**config.mk**
```make
export PLATFORM = ihp-sg13g2
export DESIGN_NAME = seq_det_1011
export DESIGN_NICKNAME = d
export VERILOG_FILES = /design/src/rtl/seq_det_pkg.sv /design/src/rtl/seq_det_cnt.sv /design/src/rtl/seq_det_1011.sv
export SDC_FILE = /design/constraint.sdc
export NUM_CORES = 1
export LEC_CHECK = 0
export BUFFER_PORTS_ARGS = -buffer_cell sg13g2_buf_2
export CAP_MARGIN = 20
export CORE_AREA = 20 20 83 86
export DETAILED_ROUTE_END_ITERATION = 8
export DIE_AREA = 0 0 103 106
export GPL_TIMING_DRIVEN = 0
export MAX_ROUTING_LAYER = Metal4
export PLACE_DENSITY = 0.3
export SLEW_MARGIN = 20
export SYNTH_ARGS = -nofsm -noshare
export SYNTH_HDL_FRONTEND = slang
export SYNTH_SLANG_ARGS = --single-unit
```
**constraint.sdc**
```tcl
create_clock -name clk -period 0.85 [get_ports clk]
set_input_delay 0.085 -clock clk [delete_from_list [all_inputs] [get_ports clk]]
set_output_delay 0.085 -clock clk [all_outputs]
set_load 0.005 [all_outputs]
```
**src/rtl/seq_det_pkg.sv**
```systemverilog
// Shared constants for the 1011 serial pattern detector: state width and encodings.
package seq_det_pkg;

    localparam int STATE_W = 3;

    localparam logic [STATE_W-1:0] S_IDLE = 3'd0;
    localparam logic [STATE_W-1:0] S_1    = 3'd1;
    localparam logic [STATE_W-1:0] S_10   = 3'd2;
    localparam logic [STATE_W-1:0] S_101  = 3'd3;
    localparam logic [STATE_W-1:0] S_1011 = 3'd4;

endpackage

```
**src/rtl/seq_det_cnt.sv**
```systemverilog
// Saturating match counter; holds at all-ones instead of wrapping.
module seq_det_cnt
    import seq_det_pkg::*;
#(
    parameter int CNT_W = 8
) (
    input  logic             clk,
    input  logic             n_rst,
    input  logic             clr,
    input  logic             inc,
    output logic [CNT_W-1:0] count
);

    localparam logic [CNT_W-1:0] CNT_MAX = '1;

    always_ff @(posedge clk or negedge n_rst) begin
        if (!n_rst) begin
            count <= '0;
        end else if (clr) begin
            count <= '0;
        end else if (inc && (count != CNT_MAX)) begin
            count <= count + 1'b1;
        end
    end

endmodule

```
**src/rtl/seq_det_1011.sv**
```systemverilog
// Overlapping 1011 detector (Moore FSM) with registered match pulse.
// Optional saturating match counter is built only when SEQ_DET_CNT_EN is defined.
//
//   state  | meaning
//   S_IDLE | no useful prefix seen
//   S_1    | last sampled bits end in 1
//   S_10   | last sampled bits end in 10
//   S_101  | last sampled bits end in 101
//   S_1011 | full pattern just sampled
module seq_det_1011
    import seq_det_pkg::*;
#(
    parameter int CNT_W = 8
) (
    input  logic               clk,
    input  logic               n_rst,
    input  logic               din,
    input  logic               en,
    input  logic               clr,
    output logic               match,
    output logic [STATE_W-1:0] state_o
`ifdef SEQ_DET_CNT_EN
    ,
    output logic [CNT_W-1:0]   match_cnt
`endif
);

    if (CNT_W < 1) begin : g_bad_cnt_w
        $error("seq_det_1011: CNT_W must be at least 1");
    end

    logic [STATE_W-1:0] state;
    logic [STATE_W-1:0] state_nxt;
    logic               hit;

    assign hit = en & din & (state == S_101);

    // Illegal encodings recover to idle even while sampling is stalled.
    always_comb begin
        state_nxt = state;
        case (state)
            S_IDLE:  if (en) state_nxt = din ? S_1    : S_IDLE;
            S_1:     if (en) state_nxt = din ? S_1    : S_10;
            S_10:    if (en) state_nxt = din ? S_101  : S_IDLE;
            S_101:   if (en) state_nxt = din ? S_1011 : S_10;
            S_1011:  if (en) state_nxt = din ? S_1    : S_10;
            default: state_nxt = S_IDLE;
        endcase
    end

    always_ff @(posedge clk or negedge n_rst) begin
        if (!n_rst) begin
            state <= S_IDLE;
            match <= 1'b0;
        end else if (clr) begin
            state <= S_IDLE;
            match <= 1'b0;
        end else begin
            state <= state_nxt;
            match <= hit;
        end
    end

    assign state_o = state;

`ifdef SEQ_DET_CNT_EN
    seq_det_cnt #(
        .CNT_W (CNT_W)
    ) u_cnt (
        .clk   (clk),
        .n_rst (n_rst),
        .clr   (clr),
        .inc   (hit),
        .count (match_cnt)
    );
`endif

endmodule
```
==> metrics.md, run 1 <==
| Metric | Value |
|---|---|
| Slew Limit Headroom | `0.942` |
| Startpoint types | `flop` |
| Vias in the first global route | `~290` |
| Finish-stage setup viols | `0` |
| Root Buffer | `buf_2` |
| Crit path max fanout | `8` |
| Largest area contributor in the netlist | `dfrbpq_1` |
| Area contributors post-synth | `dfrbpq_1, nand3b_1, a21oi_1, nand2b_1, nor2b_1` |
| Fillcell total | `~280` |
| Final Max Tran Viols | `0` |
| Hold Slack | `0.103 ns` |
| Post-DP Area | `approximately 500 um^2` |
| Nets | `46` |
| Largest net degree at the start of global routing | `9` |
| Num tapcells | `0` |
| Reg-to-Reg Start | `state_o[0]` |
| Final Skew | `0.00472 ns` |
| CTS clock-pin slew for the worst setup and hold paths | `roughly 0.030 ns` |
| FF-to-FF setup slack | `between 0.1 and 0.15 ns` |
| Static leakage | `204 nW` |
| Share of cells above drive strength 1 | `0.333` |
| Die Wd | `between 100 and 150 um` |
| Max stage delay cell, worst path | `dfrbpq_1` |
| Status | `finished, final reports clean` |
| Max frequency | `1340 MHz` |
| Cells after synthesis | `27` |
| Final Hold Viols | `0` |
| Max Buffers Root-to-Sink | `2` |
| Worst Setup SP | `state_o[0]` |
| H-tree depth | `1` |
| Die Y | `106 um` |
| Clock sink count | `4` |
| Critical path class | `flop to flop` |
| CP cell instances | `buf_1, nand3b_1, a21o_1, o21ai_1` |
| Max incr delay on CP | `approximately 0.18 ns` |
| TNS Setup | `0 ns` |
| Global-route wire length before repair | `about 1700 um` |
| Final instance area | `between 500 and 600 um^2` |
| Fin crit share | `0.878` |
| DIE AREA | `~11000 um^2` |
| Post-Synthesis Cell Area | `around 420 um^2` |
| Post-synthesis net count | `32` |
| Worst Tran Pin Value | `between 0.1 and 0.15 ns` |
| CP top delay family | `flip-flops` |
| Sequential-to-total area share from yosys stat | `0.468` |
| Remaining DRCs | `0` |
| Post-route ant nets | `0` |
| Number of port buffers | `8` |
| Vias/cell | `~5.8` |
| HP Start | `clr` |
| Gr usage total | `0.0218` |
| Core region area | `about 3800 um^2` |
| Crit. End Element | `flop` |
| Most common cell after layout, fill and taps aside | `buf_2` |
| Synth warn | `1` |
| Number of synthesized register bits | `4` |
| Vias | `roughly 230` |
| Area fraction of the dominant cell type after synthesis | `0.468` |
| DR iter-0 viols | `26` |
| CTS Buf Count | `3` |
| Avg Cell Area, Syn | `15.5 um^2` |
| Row cnt | `16` |
| Yosys cell types | `17` |
| RSZ-0062 raised after global routing | `false` |
| TritonCTS clock tree | `done` |
| DRT Wirelength | `about 1100 um` |
| Post-CTS Hold Buffers | `0` |
| Buffers & Inverters on Critical Path | `1` |
| Drt pass-1 iters | `2` |
| Area grow syn2layout | `26.0%` |
| Starting Density | `0.111` |
| WL/cell | `roughly 28 um` |
| Fin crit period | `about 0.75 ns` |
| Max-fanout violation count | `0` |
| RePlAce Congestion | `~0.61` |
| Io pins | `9` |
| WP data arrival | `roughly 0.76 ns` |
| Antenna violations before repair | `0` |
| Hpwl dp | `780 um` |
| Max IR drop VDD | `between 0.8 and 0.9 mV` |
| GRT overflow | `0` |
| Max-Cap Viols | `0` |
| Power Density | `about 800 nW/um^2` |
| Required @ worst endpoint | `roughly 0.86 ns` |
| Ant diodes | `0` |
| Leading cell types in the layout, fill and taps excluded | `buf_2, dfrbpq_1` |
| Worst Hold Class | `input port to flop` |
| Clk Latency, worst-skew pair | `about 0.14 ns` |
==> sequential cells by signal, indices dropped and copies added (netlist names) <==
name,cells
state_o,3
match,1
==> metrics by stage <==
step                       util  instances  total power, mW  setup WS [ns]
final                     0.140         39            0.423          0.104
after global routing      0.140         39            0.438         0.0184
after CTS                 0.139         39            0.425         0.0704
after detailed placement  0.132         36            0.306         0.0889
after global placement    0.130         35            0.305         0.0692
after floorplan               -         27            0.283          0.187
==> power by group <==
group | switching [mW] | total (mW) | internal (mW)
clock | 0.0493 | 0.118 | 0.0688
combinational | 0.0210 | 0.0400 | 0.0189
sequential | 0.00309 | 0.264 | 0.261
total | 0.0734 | 0.423 | 0.349
==> what timing repair did <==
item	CTS	global route
endpoints found under the setup margin	0	1
gates resized for setup	0	1
setup buffers	0	0
==> worst register-to-register path: stages (launching register included) <==
cell and delay [ns]:
dfrbpq_1 0.18, buf_1 0.15, nand3b_1 0.11, a21o_1 0.13
o21ai_1 0.04
==> synthesized netlist by cell type, drive strengths merged <==
cell type  count
a21o           1
or2            2
nor4           1
nor3           1
nand4          1
a21oi          2
inv            1
a22oi          1
and3           1
nand2          2
nand3b         2
nor2b          3
nor2           1
dfrbpq         4
nand2b         2
o21ai          2
==> cell families (layout without fill, tap and decap cells) <==
family	after synthesis	after routing	share of synthesized area
AND/OR/NAND/NOR	16	16	0.377
AO/OA/AOI/OAI	6	6	0.143
buffers and inverters	1	13	0.0130
flip-flops	4	4	0.468
==> routing by layer <==
metal	track usage	wire, um
Metal2	0.0313	429
Metal3	0.0306	654
Metal4	0	0
Metal5	-	0
==> path summary, 6_finish.rpt <==
kind                               to  cells past startpoint
max                        state_o[1]                      4
max reg2reg                state_o[1]                      4
min in group asynchronous  state_o[1]                      1
max in group asynchronous  state_o[2]                      1
min reg2reg                state_o[2]                      2
min                        state_o[2]                      2
==> cell type report <==
type	count	area, um^2	area share
multi-input combinational	22	218	0.412
sequential	4	198	0.375
timing repair buffer	9	79.8	0.151
clock buffer	3	27.2	0.0515
inverter	1	5.44	0.0103
Power figures use the tool's default switching activity.
==> inputs of run 2 (changes only) <==
- ABC_AREA: unset -> 1
==> metrics.md, run 2 <==
| Metric | Value |
|---|---|
| Status | `finished, final reports clean` |
| Post-CTS Hold Buffers | `0 (unchanged)` |
| Avg Cell Area, Syn | `13.3 um^2 (-14%)` |
| Post-CTS Setup Repair Bufs | `0 (unchanged)` |
| Yosys cell types | `12 (-5)` |
| Fin worst setup slack | `0.127 ns (+0.0232 ns)` |
| Routed length on Metal2 | `465 um (+8.4%)` |
| Final Hold Viols | `0 (unchanged)` |
| Largest net degree at the start of global routing | `7 (-2)` |
| Core region area | `3770 um^2 (unchanged)` |
| TritonCTS clock tree | `done` |
| FF-to-FF path depth | `4 (unchanged)` |
| Max-fanout violation count | `0 (unchanged)` |
| Nets | `49 (+6.5%)` |
| Max Buffers Root-to-Sink | `2 (unchanged)` |
| Most common cell after layout, fill and taps aside | `buf_2` |
| Post_cts resized | `0 (unchanged)` |
| Worst Setup SP | `state_o[1]` |
| DR WL Metal3 | `419 um (-36%)` |
| Max-Cap Viols | `0 (unchanged)` |
| Fillcell total | `293 (+3.2%)` |
| Vias | `212 (-5.8%)` |
| Max IR drop VDD | `1.27 mV (+48%)` |
| DRT Wirelength | `884 um (-18%)` |
| Die Y | `106 um (unchanged)` |
| Critical path class | `flop to flop` |
| Non-filler cells, final | `42 (+7.7%)` |
| Post-Synthesis Cell Area | `414 um^2 (-1.3%)` |
| Number of port buffers | `8 (unchanged)` |
| Reg-to-Reg Start | `state_o[1]` |
| Remaining DRCs | `0 (unchanged)` |
| Ant diodes | `0 (unchanged)` |
| CTS clock-pin slew for the worst setup and hold paths | `0.03 ns (about the same)` |
| Post-synth top cells | `inv_1, nand2_1, nor2_1` |
| GRT overflow | `0 (unchanged)` |
| Drt pass-1 iters | `3 (+1)` |
| Area fraction of the dominant cell type after synthesis | `0.474 (+0.00611)` |
| Area grow syn2layout | `24.1%` |
| Vias in the first global route | `242 (-15%)` |
| Power Density | `867 nW/um^2 (+8.3%)` |
| Clk Latency, worst-skew pair | `0.14 ns (about the same)` |
| RePlAce Congestion | `0.587 (-3.8%)` |
| Predominant post-synthesis flop cell | `dfrbpq_1` |
| Die Wd | `103 um (unchanged)` |
| Post-route ant nets | `0 (unchanged)` |
| Max frequency | `1380 MHz (+3.2%)` |
| Share of cells above drive strength 1 | `0.333 (unchanged)` |
| Gr usage total | `0.0192 (-0.00257)` |
| Synth warn | `1 (unchanged)` |
| Final Skew | `0.00119 ns (-0.00353 ns)` |
| RSZ-0062 raised after global routing | `false` |
| Finish-stage setup viols | `0 (unchanged)` |
| Number of synthesized register bits | `4 (unchanged)` |
| Max reg flops | `3 (unchanged)` |
| Vias/cell | `5.05 (-13%)` |
| Crit path max fanout | `6 (-2)` |
| Antenna violations before repair | `0 (unchanged)` |
| Worst Tran Pin Value | `0.158 ns (+0.0133 ns)` |
| Hold Slack | `0.146 ns (+0.0436 ns)` |
| Global-route wire length before repair | `1460 um (-14%)` |
| Startpoint types | `flop` |
| WL/cell | `21.0 um (-24%)` |
| Crit. End Element | `flop` |
| Pre-CTS WS | `0.131 ns (+0.0421 ns)` |
| Clock sink count | `4 (unchanged)` |
| Slew Limit Headroom | `0.937 (-0.00531)` |
| Reg2Reg Capture Point | `state_o[2]` |
| H-tree depth | `1 (unchanged)` |
| Hpwl dp | `726 um (-6.8%)` |
| DR iter-0 viols | `8 (-69%)` |
| Io pins | `9 (unchanged)` |
| Fin crit period | `0.723 ns (-0.0232 ns)` |
| Util after Layout | `0.136 (-0.00385)` |
| Fin crit share | `0.851 (-0.0273)` |
| Final Max Tran Viols | `0 (unchanged)` |
| Worst Hold Class | `input port to async pin` |
| Starting Density | `0.110 (-0.00144)` |
| CTS Buf Count | `3 (unchanged)` |
| Cells after synthesis | `31 (+15%)` |
| Area contributors post-synth | `dfrbpq_1, nand2_1, nor2_1, inv_1, a21oi_1` |
| Post-synthesis net count | `36 (+13%)` |
| Largest area contributor in the netlist | `dfrbpq_1` |
| Num tapcells | `0 (unchanged)` |
| Required @ worst endpoint | `0.86 ns (about the same)` |
| Static leakage | `202 nW (-0.79%)` |
| DIE AREA | `10900 um^2 (unchanged)` |
| Placed Cells | `39 (+8.3%)` |
| DR WL Metal4 | `0 um (unchanged)` |
| Leading cell types in the layout, fill and taps excluded | `buf_2, nor2_1, inv_1, nand2_1, dfrbpq_1` |
| Sequential-to-total area share from yosys stat | `0.474 (+0.00611)` |
| Root Buffer | `buf_2` |
| Row cnt | `16 (unchanged)` |
| TNS Setup | `0 ns (unchanged)` |
| FF-to-FF setup slack | `0.13 ns (+0.02 ns)` |
| WP data arrival | `0.74 ns (-0.02 ns)` |
## run 2: cell count changes in the layout (fill, tap and decap cells not counted), moves of 2 or more
cell      before  now
inv_1          1    5
nor2_1         1    5
nand2_1        2    5
nand2b_1       2    0
nand3_1        0    2
nand3b_1       2    0
or2_1          2    0
## run 2: where the power goes
part	total (mW)	switching [mW]	internal, mW
sequential	0.282	0.0124	0.270
clock	0.115	0.0460	0.0687
combinational	0.0481	0.0241	0.0241
total	0.445	0.0825	0.362
## run 2: final cells by class
class,count,area (um^2),share of cell area
Clock buffer,3,27.2,0.0530
Inverter,5,27.2,0.0530
Multi-Input combinational cell,22,191,0.371
Sequential cell,4,196,0.382
Timing Repair Buffer,8,72.6,0.141
## run 2: cell families after synthesis
group,share of synthesized area
flops,0.474
buf+inv,0.0658
simple gates,0.373
compound gates,0.0877
## run 2: per-layer routing
layer   GRT usage  up-vias  share of wire
Metal1          -      122              -
Metal2     0.0354       90           0.53
Metal3     0.0214        0           0.47
Metal4          0        0              0
Metal5          -        -              0
## run 2: worst max-delay path, cell delays in order (launching register included)
cell	delay [ns]
dfrbpq_1	0.25
nand2_2	0.08
inv_1	0.04
nand4_1	0.15
a21oi_1	0.09
## run 2: worst max path at each step
stage | to | slack [ns] | cells after the start
5_1_grt | state_o[2] | 0.03 | 4
3_5_place_dp | state_o[2] | 0.13 | 4
3_3_place_gp | match | 0.13 | 4
6_report | state_o[2] | 0.13 | 4
2_1_floorplan | state_o[1] | 0.22 | 6
4_1_cts | state_o[2] | 0.13 | 4
## run 2: through the flow
step / power [mW] / instance area (um^2)
6_report: 0.445 / 513
3_5_place_dp: 0.334 / 486
3_3_place_gp: 0.335 / 486
5_1_grt: 0.467 / 513
4_1_cts: 0.449 / 513
2_1_floorplan: 0.307 / 414
==> inputs of run 3 (changes only) <==
- CELL_PAD_IN_SITES_DETAIL_PLACEMENT: unset -> 1
- CELL_PAD_IN_SITES_GLOBAL_PLACEMENT: unset -> 1
- PLACE_DENSITY: 0.3 -> 0.32
==> metrics.md, run 3 (synthesis results as in run 2) <==
| Metric | Value |
|---|---|
| Status | `finished, final reports clean` |
| Worst Setup SP | `state_o[1]` |
| Crit. End Element | `flop` |
| Hold Slack | `0.145 ns (-0.000925 ns)` |
| Required @ worst endpoint | `0.86 ns (about the same)` |
| Root Buffer | `buf_2` |
| Power Density | `868 nW/um^2 (+0.12%)` |
| Comb pwr share | `0.109 (about the same)` |
| Startpoint types | `flop` |
| Row cnt | `16 (unchanged)` |
| Routed length on Metal2 | `487 um (+4.7%)` |
| Post-CTS Setup Repair Bufs | `0 (unchanged)` |
| Final Max Tran Viols | `0 (unchanged)` |
| Placed Cells | `39 (unchanged)` |
| TNS Setup | `0 ns (unchanged)` |
| DRT Wirelength | `945 um (+6.9%)` |
| DR WL Metal4 | `0 um (unchanged)` |
| Core region area | `3770 um^2 (unchanged)` |
| Switch Pwr | `0.0830 mW (+0.65%)` |
| Storage cell area | `196 um^2 (unchanged)` |
| Nets | `49 (unchanged)` |
| Fin crit share | `0.836 (-0.0149)` |
| Non-filler cells, final | `42 (unchanged)` |
| Largest net degree at the start of global routing | `7 (unchanged)` |
| WP data arrival | `0.72 ns (-0.02 ns)` |
| RSZ-0062 raised after global routing | `false` |
| GRT overflow | `0 (unchanged)` |
| Clk Latency, worst-skew pair | `0.14 ns (about the same)` |
| Pre-CTS WS | `0.138 ns (+0.00686 ns)` |
| Fillcell total | `305 (+4.1%)` |
| Num tapcells | `0 (unchanged)` |
| Critical path class | `flop to flop` |
| Sequential power share | `0.633 (about the same)` |
| Reg2Reg Capture Point | `state_o[2]` |
| Share of cells above drive strength 1 | `0.333 (unchanged)` |
| Die Y | `106 um (unchanged)` |
| Max Buffers Root-to-Sink | `2 (unchanged)` |
| Fin crit period | `0.711 ns (-0.0127 ns)` |
| Highest routed layer | `Metal3` |
| Max-Cap Viols | `0 (unchanged)` |
| Max frequency | `1410 MHz (+1.8%)` |
| Leading cell types in the layout, fill and taps excluded | `buf_2, nor2_1, inv_1, nand2_1, dfrbpq_1` |
| CTS clock-pin slew for the worst setup and hold paths | `0.03 ns (about the same)` |
| FF-to-FF setup slack | `0.14 ns (about the same)` |
| Slew Limit Headroom | `0.944 (+0.00681)` |
| Fin worst setup slack | `0.139 ns (+0.0127 ns)` |
| Most common cell after layout, fill and taps aside | `buf_2` |
| Clock sink count | `4 (unchanged)` |
| FF-to-FF path depth | `4 (unchanged)` |
| Clock power share | `0.259 (about the same)` |
| H-tree depth | `1 (unchanged)` |
| Global-route wire length before repair | `1630 um (+12%)` |
| Die Wd | `103 um (unchanged)` |
| Starting Density | `0.110 (unchanged)` |
| Vias | `219 (+3.3%)` |
| CTS Buf Count | `3 (unchanged)` |
| Reg-to-Reg Start | `state_o[1]` |
| Gr usage total | `0.0213 (+0.00203)` |
| Static leakage | `200 nW (-0.98%)` |
| Final Skew | `0.000978 ns (-0.000212 ns)` |
| Crit path max fanout | `6 (unchanged)` |
| Max IR drop VDD | `3.73 mV (+190%)` |
| Final Hold Viols | `0 (unchanged)` |
| Io pins | `9 (unchanged)` |
| Remaining DRCs | `0 (unchanged)` |
| Drt pass-1 iters | `2 (-1)` |
| Power Internal | `0.362 mW (about the same)` |
| DR WL Metal3 | `457 um (+9.1%)` |
| Max reg flops | `3 (unchanged)` |
| TritonCTS clock tree | `done` |
| Max-fanout violation count | `0 (unchanged)` |
| Crit path capture | `state_o[2]` |
| Multi-input logic area | `191 um^2 (unchanged)` |
| Vias in the first global route | `250 (+3.3%)` |
| WL/cell | `22.5 um (+6.9%)` |
| Post-CTS Hold Buffers | `0 (unchanged)` |
| Worst Tran Pin Value | `0.141 ns (-0.0171 ns)` |
| Hpwl dp | `791 um (+8.9%)` |
| Worst Hold Class | `input port to async pin` |
| DIE AREA | `10900 um^2 (unchanged)` |
| Number of port buffers | `8 (unchanged)` |
| Antenna violations before repair | `0 (unchanged)` |
| Sw Ratio | `0.186 (+0.000972)` |
| Vias/cell | `5.21 (+3.3%)` |
| Finish-stage setup viols | `0 (unchanged)` |
| Post-route ant nets | `0 (unchanged)` |
| Ant diodes | `0 (unchanged)` |
| Area grow syn2layout | `24.1% (unchanged)` |
| Post_cts resized | `0 (unchanged)` |
| DR iter-0 viols | `4 (-4)` |
| RePlAce Congestion | `0.594 (+1.2%)` |
[run 3: cell counts in the layout (fill, tap and decap cells not counted)]
Identical to the previous run, type by type.
[run 3: cell type report]
class	count	share of cell area
Timing Repair Buffer	8	0.141
Clock buffer	3	0.0530
Sequential cell	4	0.382
Multi-Input combinational cell	22	0.371
Inverter	5	0.0530
[run 3: power by group through the flow]
stage | combinational [mW] | sequential [mW] | clock [mW]
2_1_floorplan | 0.0255 | 0.281 | 0
3_3_place_gp | 0.0511 | 0.286 | 0
3_5_place_dp | 0.0506 | 0.285 | 0
4_1_cts | 0.0507 | 0.283 | 0.117
5_1_grt | 0.0571 | 0.285 | 0.129
6_report | 0.0485 | 0.282 | 0.115
[run 3: critical path: stages, from the launching register on]
cell and delay, ns:
dfrbpq_1 0.25, nand2_2 0.08, inv_1 0.04, nand4_1 0.13, a21oi_1 0.09
[run 3: stage by stage]
stage | instance area (um^2) | util | power [mW]
2_1_floorplan | 414 | - | 0.307
3_3_place_gp | 486 | 0.129 | 0.337
3_5_place_dp | 486 | 0.129 | 0.335
4_1_cts | 513 | 0.136 | 0.450
5_1_grt | 513 | 0.136 | 0.471
6_report | 513 | 0.136 | 0.446
[run 3: worst min-delay path by stage]
stage / startpoint / end / slack [ns] / cells past startpoint
after global routing: n_rst / state_o[0] / 0.14 / 1
after global placement: n_rst / state_o[2] / 0.29 / 1
after detailed placement: n_rst / match / 0.29 / 1
final: n_rst / state_o[0] / 0.15 / 1
after CTS: n_rst / state_o[1] / 0.14 / 1
after floorplan: n_rst / match / 0.18 / 0
[run 3: routing by layer]
metal,track usage,vias up
Metal1,-,122
Metal2,0.0368,97
Metal3,0.0253,0
Metal4,0,0
Metal5,-,-
